$ cat src/rtl/morse_message_sequencer.sv
// Message-level Morse controller: buffers ASCII characters, looks up their Morse
// pattern, handshakes with the generator and inserts letter/word gaps. Define MORSE_DIGITS_EN to add digits.
module morse_message_sequencer #(
  parameter int unsigned UNIT_CYCLES = 6250000,
  parameter int unsigned BUF_DEPTH   = 16
) (
  input  logic       i_Clock,
  input  logic       i_Reset,
  input  logic       i_Char_Valid,
  input  logic [7:0] i_Char,
  output logic       o_Char_Ready,
  output logic       o_Start,
  output logic [4:0] o_Morse_Pattern,
  output logic [2:0] o_Morse_Length,
  input  logic       i_Done,
  output logic       o_Busy,
  output logic       o_Bad_Char
);

  localparam int unsigned AW = $clog2(BUF_DEPTH);
  localparam int unsigned CW = $clog2(4 * UNIT_CYCLES);
  // Generator already adds one silent unit, so a letter gap needs 2 more; a space adds 4.
  localparam logic [CW-1:0] LETTER_GAP = CW'(2 * UNIT_CYCLES - 1);
  localparam logic [CW-1:0] WORD_GAP   = CW'(4 * UNIT_CYCLES - 1);
  localparam logic [CW-1:0] CNT_ONE    = CW'(1);
  localparam logic [AW:0]   PTR_ONE    = (AW + 1)'(1);

  typedef enum logic [2:0] {
    IDLE,
    FETCH,
    LOOKUP,
    START,
    RELEASE,
    GAP
  } state_t;

  state_t      state;
  logic [7:0]  buf_mem [BUF_DEPTH];
  logic [AW:0] wr_ptr;
  logic [AW:0] rd_ptr;
  logic        empty;
  logic        full;
  logic        push;
  logic        pop;
  logic [7:0]  char_q;
  logic [7:0]  char_up;
  logic [7:0]  entry;
  logic [CW-1:0] gap_cnt;

  assign empty        = (wr_ptr == rd_ptr);
  assign full         = (wr_ptr[AW] != rd_ptr[AW]) && (wr_ptr[AW-1:0] == rd_ptr[AW-1:0]);
  assign push         = i_Char_Valid && !full;
  assign pop          = (state == FETCH);
  assign o_Char_Ready = !full;
  assign o_Busy       = !empty || (state != IDLE);

  // {pattern, length}; length 0 marks a character with no Morse code.
  function automatic logic [7:0] morse_lookup(input logic [7:0] c);
    case (c)
      8'h41: return {5'b01000, 3'd2};
      8'h42: return {5'b10000, 3'd4};
      8'h43: return {5'b10100, 3'd4};
      8'h44: return {5'b10000, 3'd3};
      8'h45: return {5'b00000, 3'd1};
      8'h46: return {5'b00100, 3'd4};
      8'h47: return {5'b11000, 3'd3};
      8'h48: return {5'b00000, 3'd4};
      8'h49: return {5'b00000, 3'd2};
      8'h4A: return {5'b01110, 3'd4};
      8'h4B: return {5'b10100, 3'd3};
      8'h4C: return {5'b01000, 3'd4};
      8'h4D: return {5'b11000, 3'd2};
      8'h4E: return {5'b10000, 3'd2};
      8'h4F: return {5'b11100, 3'd3};
      8'h50: return {5'b01100, 3'd4};
      8'h51: return {5'b11010, 3'd4};
      8'h52: return {5'b01000, 3'd3};
      8'h53: return {5'b00000, 3'd3};
      8'h54: return {5'b10000, 3'd1};
      8'h55: return {5'b00100, 3'd3};
      8'h56: return {5'b00010, 3'd4};
      8'h57: return {5'b01100, 3'd3};
      8'h58: return {5'b10010, 3'd4};
      8'h59: return {5'b10110, 3'd4};
      8'h5A: return {5'b11000, 3'd4};
`ifdef MORSE_DIGITS_EN
      8'h30: return {5'b11111, 3'd5};
      8'h31: return {5'b01111, 3'd5};
      8'h32: return {5'b00111, 3'd5};
      8'h33: return {5'b00011, 3'd5};
      8'h34: return {5'b00001, 3'd5};
      8'h35: return {5'b00000, 3'd5};
      8'h36: return {5'b10000, 3'd5};
      8'h37: return {5'b11000, 3'd5};
      8'h38: return {5'b11100, 3'd5};
      8'h39: return {5'b11110, 3'd5};
`else
`endif
      default: return 8'h00;
    endcase
  endfunction

  always_comb begin
    char_up = char_q;
    if (char_q >= 8'h61 && char_q <= 8'h7A) char_up = char_q - 8'h20;
  end

  assign entry = morse_lookup(char_up);

  always_ff @(posedge i_Clock) begin
    if (push) buf_mem[wr_ptr[AW-1:0]] <= i_Char;
  end

  always_ff @(posedge i_Clock or posedge i_Reset) begin
    if (i_Reset) begin
      wr_ptr <= '0;
      rd_ptr <= '0;
    end else begin
      if (push) wr_ptr <= wr_ptr + PTR_ONE;
      if (pop)  rd_ptr <= rd_ptr + PTR_ONE;
    end
  end

  always_ff @(posedge i_Clock or posedge i_Reset) begin
    if (i_Reset) begin
      state           <= IDLE;
      char_q          <= '0;
      gap_cnt         <= '0;
      o_Start         <= 1'b0;
      o_Morse_Pattern <= '0;
      o_Morse_Length  <= '0;
      o_Bad_Char      <= 1'b0;
    end else begin
      o_Bad_Char <= 1'b0;
      case (state)
        IDLE: begin
          if (!empty) state <= FETCH;
        end
        FETCH: begin
          char_q <= buf_mem[rd_ptr[AW-1:0]];
          state  <= LOOKUP;
        end
        LOOKUP: begin
          if (entry[2:0] != 3'd0) begin
            o_Morse_Pattern <= entry[7:3];
            o_Morse_Length  <= entry[2:0];
            o_Start         <= !i_Done;
            state           <= START;
          end else if (char_q == 8'h20) begin
            gap_cnt <= WORD_GAP;
            state   <= GAP;
          end else begin
            o_Bad_Char <= 1'b1;
            state      <= IDLE;
          end
        end
        START: begin
          // A done left high from before a reset must clear before a new request.
          if (o_Start && i_Done) begin
            o_Start <= 1'b0;
            state   <= RELEASE;
          end else if (!i_Done) begin
            o_Start <= 1'b1;
          end
        end
        RELEASE: begin
          if (!i_Done) begin
            gap_cnt <= LETTER_GAP;
            state   <= GAP;
          end
        end
        GAP: begin
          if (gap_cnt == '0) state <= IDLE;
          else gap_cnt <= gap_cnt - CNT_ONE;
        end
        default: state <= IDLE;
      endcase
    end
  end

endmodule

$ cat config.mk
export PLATFORM = asap7
export DESIGN_NAME = morse_message_sequencer
export DESIGN_NICKNAME = d
export VERILOG_FILES = /design/src/rtl/morse_message_sequencer.sv
export SDC_FILE = /design/constraint.sdc
export NUM_CORES = 1
export LEC_CHECK = 0
export BUFFER_PORTS_ARGS = -buffer_cell BUFx2_ASAP7_75t_R
export CAP_MARGIN = 10
export CORE_MARGIN = 1.2
export CORE_UTILIZATION = 57
export CORNER = TC
export CTS_CLUSTER_SIZE = 25
export DETAILED_ROUTE_END_ITERATION = 10
export GPL_ROUTABILITY_DRIVEN = 0
export PLACE_DENSITY = 0.81
export SLEW_MARGIN = 20
export SYNTH_ARGS = -nofsm -noshare
export SYNTH_HDL_FRONTEND = slang
export SYNTH_SLANG_ARGS = --single-unit
$ cat constraint.sdc
# times in ps, capacitances in fF
create_clock -name i_Clock -period 300 [get_ports i_Clock]
set_input_delay 45 -clock i_Clock [delete_from_list [all_inputs] [get_ports i_Clock]]
set_output_delay 45 -clock i_Clock [all_outputs]
set_load 0.5 [all_outputs]
Yosys cells after proc, flatten, opt, wreduce, memory -nomap -nowiden --
Memory sizes are Yosys's and may differ from the RTL's. A register that Yosys moved wholly into a read port is not among the register bits. Cells that the tools add are included.
Storage, ports and cells: register bits after elaboration 48, RAM bits 128, memory bits (read-only) 896, input bits 12, word-level logic and storage cells 75, memories kept 2
Cells by class: $add $sub $neg 4, $lt $le $gt $ge 2, eq/ne operators 18, multiplexer cells 23, reduce and logical (&&, ||, !) cells 18
Memories:
- (no name shown) | depth 128, bits a word 7, read ports 1, clocked after memory_dff 0, wr ports 0, line 59 | case (c)
- buf_mem | depth 16, bits a word 8, read ports 1, clocked after memory_dff 1, wr ports 1, line 38 | logic [7:0] buf_mem [BUF_DEPTH];
Operator list (count):
- $mux W25 | 4
- $pmux W25 S3 | 1
- $logic_not A25 Y1 | 1
- $sub A25 B1 Y25 const B | 1
- $mux W3 | 6
- $pmux W3 S6 | 1
- $mux W8 | 2
- $ne A2 B2 Y1 const B | 8
- $add A5 B1 Y5 const B | 2
- $reduce_bool A3 Y1 | 3
- $eq A8 B6 Y1 const B | 1
- $ge A8 B7 Y1 const B | 1
- $le A8 B7 Y1 const B | 1
- $mux W1 | 8
- $sub A8 B6 Y8 const B | 1
- $eq A3 B2 Y1 const B | 2
- $eq A3 B3 Y1 const B | 2
- $eq A5 B5 Y1 | 1
- $reduce_and A5 Y1 | 1
- $eq A4 B4 Y1 | 1
- $logic_and A1 B1 Y1 | 4
- $reduce_and A4 Y1 | 1
- $eq A3 B1 Y1 const B | 1
- $logic_not A1 Y1 | 3
- 8 further kinds | 8

Longest topological paths before layout --
Gate-level depths: netlist (run 1). An unclocked memory read counts as a cell.
depth in word-level cells 8, gate-level depth with buffers 10, depth with buffers taken out 6

Worst setup path before layout (run 1) --
No wires, ideal clock.
path type register -> register, from register wr_ptr[0], to register wr_ptr[4], arrival time 313.0 ps, setup slack -31.9 ps, stages on the path, launching flop included 10, path buffers 4, cells stage by stage DFFASRHQNx1 -> BUFx6f -> XNOR2x1 -> AND5x1 -> OR3x1 -> BUFx6f -> OR4x1 -> BUFx6f -> BUFx12f -> XOR2x2
Between the ends: longest elaborated chain between the ends 4
RTL lines:
- start, declared | line 39 | logic [AW:0] wr_ptr;
- start signal, assigned | line 119 | if (push) wr_ptr <= wr_ptr + PTR_ONE;
- branches (longest 4 deep; another with $add A5 B1 Y5)
Several ways; the timed one is not identified. A chain may end at the register's enable or synchronous reset.

Worst setup path in the final report (run 1) --
from register wr_ptr[2], to memory buf_mem[5][3]
Between the ends: longest elaborated chain between the ends 6
RTL lines:
- $eq A4 B4 Y1 | line 51 | assign full = (wr_ptr[AW] != rd_ptr[AW]) && (wr_ptr[AW-1:0] == rd_ptr[AW-1:0]);
- $logic_and A1 B1 Y1 | line 51
- $logic_not A1 Y1 | line 52 | assign push = i_Char_Valid && !full;
- $logic_and A1 B1 Y1 | line 52
- $mux W1 | line 111 | if (push) buf_mem[wr_ptr[AW-1:0]] <= i_Char;
- $mux W1 (not written as such) | line 111
- end, declared | line 38
Parallel ways exist; a longest one is shown, timed or not.

==> qor.yml, run 1 <==
grt_pass1_wl_um: 4300
crit_top_cell: "OR3x1"
core.rowCount: 57
ys_seq_elements: 183
synth_ff_type: "DFFHQNx1"
ys.warnings.count: 1
timing.final.ws_setup_ps: -27.8
syn_inst: 1073
path_clk_slew_ps: 18
cts_sinks: 183
area_growth_pct: 17.5
violations: "negative setup slack"
cts_buffer_depth: 2
async_flop_share_pct: 30.1
drt_iter0_markers: 179
clock_latency_ps: 89
yosysSeqAreaShare_pct: 41.7
post-route-drc-count: 0
period_share_pct: 109
clock_skew_ps: 7.45
root_buffer: "BUFx4"
grt_max_degree: 46
hpwl_um: 1770
fmax_mhz: 3050
dr_wl_m4_um: 339
die_x_um: 18.1
slowest_stage: "DFFASRHQNx1"
fill_cells: 1033
finalWirelength_um: 2920
fp.dieArea_um2: 326
core_area_um2: 240
wire_per_inst_um: 2.19
start_util_pct: 58.1
gr-total-overflow: 0
htreeDepth: 4
antenna_left: 0
die_h_um: 18.1
startpoint_type: "flip-flop"
io_buffers: 22
cp_max_fo: 8
synth.distinct_cells: 43
power_density_nw_per_um2: 27600
grt_pass1_vias: 8756
drt-m2-wl_um: 1000
end_kind: "flip-flop"
drv_slew: 0
fin_area_um2: 164
num_vias: 9983
arrival_ps: 403
ir_drop_v: 0.0115
drt_first_pass_iters: 4
finalNetCount: 1219
vias_per_cell: 7.48
max_cap_viol_count: 0
grtUsageTotal_pct: 10.2
setup_viol: 140
crit_required_ps: 375
rsz0062_at_grt: "true"
m3WireLength_um: 1530
critical_path_class: "flip-flop to flip-flop"
cts_buffers: 17
layout_min_cycle_time_ps: 328
fin_setup_tns_ps: -2141
placed_cell_area_um2: 150
fin_util_pct: 68.3
p_leak_nw: 139
synth_area_per_cell_um2: 0.130
cpPeakStageDelay_ps: 64
antenna_cells: 0
drive_gt1_share_pct: 37.5
min_path_type: "input port to flip-flop"
finalHoldViolCount: 0
pin_count: 24
syn_area_um2: 140
worst_slew_pin_slew_ps: 104
whs_ps: 4.16
path_cells: "XNOR2x2 -> AND5x2 -> OR3x1 -> BUFx3 -> OR3x1 -> BUFx6f -> NAND2x1 -> OA21x2"
slew_headroom_pct: 67.6
cts_tree: "built"
status: "complete, but fails checks"
## state kept, by name (all words and copies together), names as in the netlist
name	flops
buf_mem	128
state	3
char_q	8
o_Morse_Pattern	4
o_Morse_Length	3
o_Bad_Char	1
wr_ptr	5
o_Start	1
rd_ptr	5
gap_cnt	25
## metal layers
metal | vias up | share of wire, % | track usage [%]
M2 | 5439 | 34 | 23.5
M3 | 660 | 52 | 21.6
M5 | 2 | 1.7 | 1.59
M4 | 51 | 12 | 2.59
M1 | 3831 | - | -
M7 | - | 0 | 0
M6 | 0 | 0.068 | 0
## worst paths after layout
kind,start,to,slack (ps),cells after the start
max in group asynchronous,i_Reset,gap_cnt[6],192,5
worst max register to register,wr_ptr[2],buf_mem[5][3],-28,8
worst max-delay path,wr_ptr[2],buf_mem[5][3],-28,8
worst min register to register,gap_cnt[12],gap_cnt[12],57,1
worst min-delay path,i_Char[3],buf_mem[2][3],4,2
min in group asynchronous,i_Reset,o_Morse_Pattern[1],12,4
## cell families (layout without fill, tap and decap cells)
kind of cell | count (synthesis) | count (layout) | share of synthesized area (%)
AO/OA/AOI/OAI | 312 | 312 | 23.7
XOR/XNOR | 15 | 15 | 1.74
buffers and inverters | 201 | 294 | 8.99
flip-flops | 183 | 183 | 41.7
other | 2 | 56 | 0.0626
AND/OR/NAND/NOR | 360 | 360 | 23.8
## critical path: cells and delay by family (launching register included)
| kind | cells | cell delay, ps |
|---|---|---|
| xor gates and xnor gates | 1 | 42 |
| and+or+nand+nor | 4 | 124 |
| DFF | 1 | 64 |
| AOI/OAI and AO/OA | 1 | 23 |
| buffers and inverters | 2 | 58 |
## metrics by stage
| stage | total power [mW] | instances | setup slack (ps) |
|---|---|---|---|
| 2_1_floorplan | 3.35 | 1127 | -26.3 |
| 3_3_place_gp | 3.59 | 1259 | -14.3 |
| 3_5_place_dp | 3.62 | 1259 | -16.6 |
| 4_1_cts | 4.32 | 1312 | -19.0 |
| 5_1_grt | 4.66 | 1334 | -31.0 |
| 6_report | 4.53 | 1334 | -27.8 |
## synth_stat cells (2+ instances only)
cell / count / area, um2
AND2x2: 15 / 1.31
AND3x1: 23 / 2.01
AND4x1: 9 / 0.919
AND5x1: 7 / 0.816
AND5x2: 5 / 1.46
AO21x1: 84 / 7.35
AO221x1: 5 / 0.729
AO32x1: 4 / 0.467
AO33x2: 7 / 1.02
AOI21x1: 12 / 1.40
AOI22x1: 3 / 0.437
BUFx12f: 2 / 0.525
BUFx2: 53 / 3.86
BUFx3: 19 / 1.66
BUFx4f: 6 / 0.700
BUFx6f: 5 / 0.729
DFFASRHQNx1: 55 / 20.8
DFFHQNx1: 128 / 37.3
INVx1: 116 / 5.07
NAND2x1: 173 / 15.1
NAND2x2: 2 / 0.292
NAND3x1: 2 / 0.321
NOR2x1: 50 / 4.37
OA211x2: 73 / 8.51
OA21x2: 108 / 11.0
OAI21x1: 8 / 0.933
OAI22x1: 2 / 0.292
OR2x2: 7 / 0.612
OR3x1: 56 / 4.90
OR4x1: 9 / 0.919
XNOR2x1: 2 / 0.350
XNOR2x2: 8 / 1.28
XOR2x2: 5 / 0.802
## layout by cell type (no fill, tap or decap), types with 12 or more instances in the layout
cell / instances
DFFHQNx1: 128
AOI21x1: 12
NAND2x2: 35
TIEHIx1: 55
BUFx6f: 29
AND2x2: 14
NOR2x1: 50
OA211x2: 73
BUFx10: 19
AND3x1: 20
DFFASRHQNx1: 55
OA21x2: 108
BUFx3: 76
OR3x1: 56
NAND2x1: 140
AO21x1: 84
INVx1: 113
BUFx2: 26
## repair_timing
action                                  in CTS  in global routing
endpoints found under the setup margin     133                150
gates cloned                                 3                 13
hold buffers                                 2                  0
pin swaps                                   17                 40
setup buffers                               16                  9
gates resized for setup                     16                 55
hold endpoints to repair                    22                  0
## cell type report
cell class	count	area, um2	share of cell area, %
Tie cell	56	2.45	1.49
Tap cell	114	3.32	2.03
Inverter	116	5.15	3.14
Clock inverter	10	1.74	1.06
Clock buffer	22	4.72	2.88
Sequential cell	183	58.2	35.5
Multi-Input combinational cell	687	72.1	43.9
Timing Repair Buffer	146	16.5	10.0
## power by group
| part | switching, mW | total [mW] | internal, mW |
|---|---|---|---|
| clock | 0.305 | 0.660 | 0.355 |
| sequential | 0.268 | 1.55 | 1.28 |
| combinational | 1.04 | 2.32 | 1.28 |
No activity file was read; power rests on OpenSTA's default activity.
==> run 2, diff against run 1 <==
--- a/config.mk
+++ b/config.mk
@@ -8,12 +8,12 @@
 export BUFFER_PORTS_ARGS = -buffer_cell BUFx2_ASAP7_75t_R
 export CAP_MARGIN = 10
 export CORE_MARGIN = 1.2
-export CORE_UTILIZATION = 57
+export CORE_UTILIZATION = 68
 export CORNER = TC
 export CTS_CLUSTER_SIZE = 25
 export DETAILED_ROUTE_END_ITERATION = 10
 export GPL_ROUTABILITY_DRIVEN = 0
-export PLACE_DENSITY = 0.81
+export PLACE_DENSITY = 0.9
 export SLEW_MARGIN = 20
 export SYNTH_ARGS = -nofsm -noshare
 export SYNTH_HDL_FRONTEND = slang
==> constraint.sdc (replaced) <==
# times in ps, capacitances in fF
create_clock -name i_Clock -period 400 [get_ports i_Clock]
set_input_delay 60 -clock i_Clock [delete_from_list [all_inputs] [get_ports i_Clock]]
set_output_delay 60 -clock i_Clock [all_outputs]
set_load 0.5 [all_outputs]
==> qor.yml, run 2 (same netlist as run 1, synthesis figures left out) <==
start_util_pct: 69.8  # +12 points
fin_setup_tns_ps: 0  # +2141 ps
arrival_ps: 454  # +51 ps
final_cell_mix: "173 x NAND2x1, 128 x DFFHQNx1, 115 x INVx1, 108 x OA21x2, 84 x AO21x1"
antenna_left: 0  # unchanged
num_vias: 9569  # -4.1%
core.rowCount: 52  # -8.8%
cts_tree: "built"
htreeDepth: 4  # unchanged
timing.final.ws_setup_ps: 13.7  # +41.5 ps
clock_latency_ps: 89  # about the same
grtUsageTotal_pct: 11.3  # +1.2 points
min_path_type: "input port to flip-flop"
drv_slew: 0  # unchanged
gr-total-overflow: 0  # unchanged
io_buffers: 22  # unchanged
end_kind: "flip-flop"
critical_path_class: "flip-flop to flip-flop"
cts_buffers: 17  # unchanged
cpLargestDelayFamily: "simple AND/OR/NAND/NOR gates"
power_density_nw_per_um2: 20600  # -25%
cpPeakStageDelay_ps: 77  # +13 ps
cp.depth: 6  # -2
die_x_um: 16.7  # -7.3%
largest_register_ffs: 128  # unchanged
path_clk_slew_ps: 21  # +3 ps
place_inst: 1198  # -4.8%
finalWirelength_um: 2690  # -8.0%
area_growth_pct: 8.27
crit_required_ps: 467  # +93 ps
p_leak_nw: 116  # -17%
rsz0062_at_grt: "false"
path_cells: "AND4x1 -> AND5x1 -> AND3x1 -> AO32x1 -> OA21x2 -> OA21x2"
worst_slew_pin_slew_ps: 163  # +59.2 ps
crit_top_cell: "OA21x2"
cp_max_fo: 13  # +5
fp.dieArea_um2: 280  # -14%
finalNetCount: 1132  # -7.1%
final_common_cell: "NAND2x1"
drt_iter0_markers: 312  # +74%
core_area_um2: 200  # -17%
p_total_mw: 3.11  # -31%
fin_area_um2: 151  # -7.8%
fin_util_pct: 75.5  # +7.2 points
cts_sinks: 183  # unchanged
startpoint_type: "flip-flop"
setup_viol: 0  # -100%
slowest_stage: "DFFASRHQNx1"
grt_pass1_wl_um: 4150  # -3.5%
root_buffer: "BUFx4"
die_h_um: 16.7  # -7.3%
drt_first_pass_iters: 4  # unchanged
ir_drop_v: 0.00706  # -38%
grt_max_degree: 132  # +190%
instances_no_fill: 1237  # -7.3%
vias_per_cell: 7.74  # +3.4%
post-route-drc-count: 0  # unchanged
worst-path-buf-inv: 0  # -2
finalHoldViolCount: 0  # unchanged
slew_headroom_pct: 49.1  # -18 points
period_share_pct: 96.6  # -13 points
wire_per_inst_um: 2.17  # -0.84%
hpwl_um: 1630  # -7.9%
max_cap_viol_count: 0  # unchanged
whs_path_depth: 3  # +1
fmax_mhz: 2590  # -15%
dpl_worst_slack_ps: 29.0  # +45.6 ps
whs_ps: 14.5  # +10.3 ps
antenna_cells: 0  # unchanged
clock_skew_ps: 7.23  # -0.217 ps
cts_buffer_depth: 2  # unchanged
grt_pass1_vias: 8382  # -4.3%
placed_cell_area_um2: 142  # -5.2%
layout_min_cycle_time_ps: 386  # +58.5 ps
pin_count: 24  # unchanged
status: "finished, final reports clean"
drive_gt1_share_pct: 28.8  # -8.7 points
r2r_cells: 6  # -2
## run 2: changes by cell type in the layout (fill, tap and decap cells not counted), sizes merged
cell     delta
CKINVDC     +6
INV         -2
BUF        -91
## run 2: report_power, final
group / internal [mW] / leakage, nW / switching (mW)
combinational: 0.783 / 69.0 / 0.698
sequential: 0.960 / 38.8 / 0.198
clock: 0.228 / 8.07 / 0.245
## run 2: final timing paths
path,start,end,slack (ps)
max in group asynchronous,i_Reset,wr_ptr[3],312
hold / removal,i_Done,state[1],15
setup reg to reg,gap_cnt[0],gap_cnt[17],14
min in group asynchronous,i_Reset,gap_cnt[11],15
setup / recovery,gap_cnt[0],gap_cnt[17],14
hold reg to reg,gap_cnt[12],gap_cnt[12],58
## run 2: metal layers
| layer | track usage (%) | wire [um] |
|---|---|---|
| M2 | 26.8 | 923 |
| M3 | 23.9 | 1410 |
| M4 | 2.44 | 317 |
| M5 | 2.00 | 37 |
| M6 | 0 | 0 |
| M7 | 0 | 0 |
## run 2: repair_timing
item,4_1_cts,5_1_grt
endpoints found under the setup margin,0,1
hold buffers,0,2
setup buffers,0,0
hold endpoints to repair,0,9
gates resized for setup,0,0
## run 2: area by class of cell
type                       instances  area, um2
tap                              104       3.03
fill                             901       48.9
clock inverter                    14       3.54
timing repair buffer              59       6.27
tie                               56       2.45
sequential                       183       58.2
inverter                         116       5.09
clock buffer                      18       3.81
multi-input combinational        687       68.8
## run 2: tightest hold or removal path: cells and delay by family
family                 cells  cell delay (ps)
buffers and inverters      1               17
and+or+nand+nor            1               28
AOI/OAI and AO/OA          1               12
==> run 3, diff against run 2 <==
--- a/config.mk
+++ b/config.mk
@@ -5,15 +5,15 @@
 export SDC_FILE = /design/constraint.sdc
 export NUM_CORES = 1
 export LEC_CHECK = 0
-export BUFFER_PORTS_ARGS = -buffer_cell BUFx2_ASAP7_75t_R
 export CAP_MARGIN = 10
 export CORE_MARGIN = 1.2
 export CORE_UTILIZATION = 68
 export CORNER = TC
 export CTS_CLUSTER_SIZE = 25
 export DETAILED_ROUTE_END_ITERATION = 10
+export DONT_BUFFER_PORTS = 1
 export GPL_ROUTABILITY_DRIVEN = 0
-export PLACE_DENSITY = 0.9
+export PLACE_DENSITY = 0.89
 export SLEW_MARGIN = 20
 export SYNTH_ARGS = -nofsm -noshare
 export SYNTH_HDL_FRONTEND = slang
==> qor.yml, run 3 (same netlist as run 1, synthesis figures left out) <==
busiest_layer: "M2"
core.rowCount: 52  # unchanged
multi_input_area_um2: 68.8  # unchanged
core_area_um2: 200  # unchanged
clock_skew_ps: 8.22  # +0.982 ps
fill_cells: 890  # -1.2%
die_x_um: 16.7  # unchanged
cp_max_fo: 49  # +36
fmax_mhz: 2480  # -4.1%
cpPeakStageDelay_ps: 71  # -5 ps
post-route-drc-count: 0  # unchanged
use_m2_pct: 26.0  # -0.81 points
crit_required_ps: 466  # -2 ps
max_cap_viol_count: 0  # unchanged
fin_setup_tns_ps: -2.82  # -2.82 ps
final_common_cell: "NAND2x1"
layout_min_cycle_time_ps: 403  # +16.5 ps
timing.final.ws_setup_ps: -2.82  # -16.5 ps
clock_latency_ps: 89  # about the same
grt_pass1_wl_um: 4100  # -1.2%
setup_viol: 1  # +1
grtUsagem3_pct: 23.4  # -0.46 points
drv_slew: 0  # unchanged
start_util_pct: 69.8  # unchanged
m4_usage_pct: 2.54  # +0.097 points
io_buffers: 0  # -100%
htreeDepth: 4  # unchanged
seqCellArea_um2: 58.2  # unchanged
wire_per_inst_um: 2.12  # -2.1%
postCtsSetupBuffers: 0  # unchanged
startpoint_type: "flip-flop"
hpwl_um: 1660  # +1.8%
antenna_left: 0  # unchanged
area_growth_pct: 6.84
slowest_stage: "DFFASRHQNx1"
fp.dieArea_um2: 280  # unchanged
die_h_um: 16.7  # unchanged
root_buffer: "BUFx4"
worst_slew_pin_slew_ps: 201  # +38.4 ps
cts_buffers: 17  # unchanged
final_cell_mix: "173 x NAND2x1, 128 x DFFHQNx1, 115 x INVx1, 108 x OA21x2, 84 x AO21x1"
violations: "negative setup slack"
drive_gt1_share_pct: 28.1  # -0.70 points
path_clk_slew_ps: 18  # -3 ps
dpl_worst_slack_ps: 24.5  # -4.55 ps
pin_count: 24  # unchanged
vias_per_cell: 7.84  # +1.4%
p_leak_nw: 114  # -1.2%
finalHoldViolCount: 0  # unchanged
drt_iter0_markers: 202  # -35%
path_cells: "BUFx6f -> BUFx24 -> BUFx16f -> NAND2x1 -> OA211x2 -> OR3x1 -> AND3x1 -> OR3x1 -> OA21x2"
slew_headroom_pct: 37.1  # -12 points
cts_buffer_depth: 2  # unchanged
gr-total-overflow: 0  # unchanged
status: "complete, but fails checks"
grtUsageTotal_pct: 11.1  # -0.28 points
arrival_ps: 469  # +15 ps
cts_tree: "built"
critical_path_class: "flip-flop to flip-flop"
power_density_nw_per_um2: 20700  # +0.67%
rsz0062_at_grt: "false"
ir_drop_v: 0.00634  # -10%
period_share_pct: 101  # +4.1 points
grt_pass1_vias: 8463  # +0.97%
min_path_type: "input port to flip-flop"
finalNetCount: 1121  # -0.97%
crit_top_cell: "OR3x1"
largest_register_ffs: 128  # unchanged
end_kind: "flip-flop"
finalWirelength_um: 2600  # -3.0%
drt_first_pass_iters: 4  # unchanged
grt_max_degree: 132  # unchanged
cts_sinks: 183  # unchanged
num_vias: 9615  # +0.48%
antenna_cells: 0  # unchanged
cts_resized: 0  # unchanged
## run 3: final timing paths
kind	cells after the start	start	slack (ps)	to
worst min register to register	1	gap_cnt[12]	58	gap_cnt[12]
max in group asynchronous	5	i_Reset	328	rd_ptr[1]
min in group asynchronous	4	i_Reset	12	state[1]
worst max-delay path	9	rd_ptr[0]	-3	char_q[6]
worst max register to register	9	rd_ptr[0]	-3	char_q[6]
worst min-delay path	2	i_Done	12	gap_cnt[24]
## run 3: cell type report
type	instances	area share [%]
clock buffer	21	2.94
clock inverter	11	1.33
inverter	116	3.41
multi-input combinational	687	46.1
sequential	183	39.0
tap	104	2.03
tie	56	1.64
timing repair buffer	48	3.52
## run 3: worst max-delay path, delay by kind of cell (launching register included)
family	cells	cell delay, ps
buffers and inverters	3	123
DFF	1	71
and+or+nand+nor	4	88
AOI/OAI and AO/OA	2	50
## run 3: report_power, final
part | switching (mW) | internal [mW] | leakage (nW) | total, mW
Combinational | 0.693 | 0.773 | 67.5 | 1.47
Clock | 0.222 | 0.248 | 8.17 | 0.470
Sequential | 0.195 | 0.960 | 38.8 | 1.16
Total | 1.11 | 1.98 | 114 | 3.09
## run 3: metrics by stage
stage               utilization (%)  total power [mW]  hold slack (ps)  cells  cell area, um2
floorplan                         -              2.47             54.8   1127             142
global placement               70.1              2.55             57.4   1177             140
detailed placement             70.1              2.57             58.2   1177             140
CTS                            73.6              3.04             10.2   1218             147
global route                   74.5              3.18             7.18   1226             149
finish                         74.5              3.09             11.8   1226             149
## run 3: repair_timing
item                       in CTS  in global routing
setup endpoints to repair       0                  1
hold endpoints to repair      130                 16
hold buffers                    9                  3
## run 3: routing by layer
| metal | wire (um) | part of all wire [%] |
|---|---|---|
| M2 | 903 | 35 |
| M7 | 0 | 0 |
| M5 | 29 | 1.1 |
| M3 | 1370 | 53 |
| M4 | 300 | 12 |
| M6 | 0 | 0 |
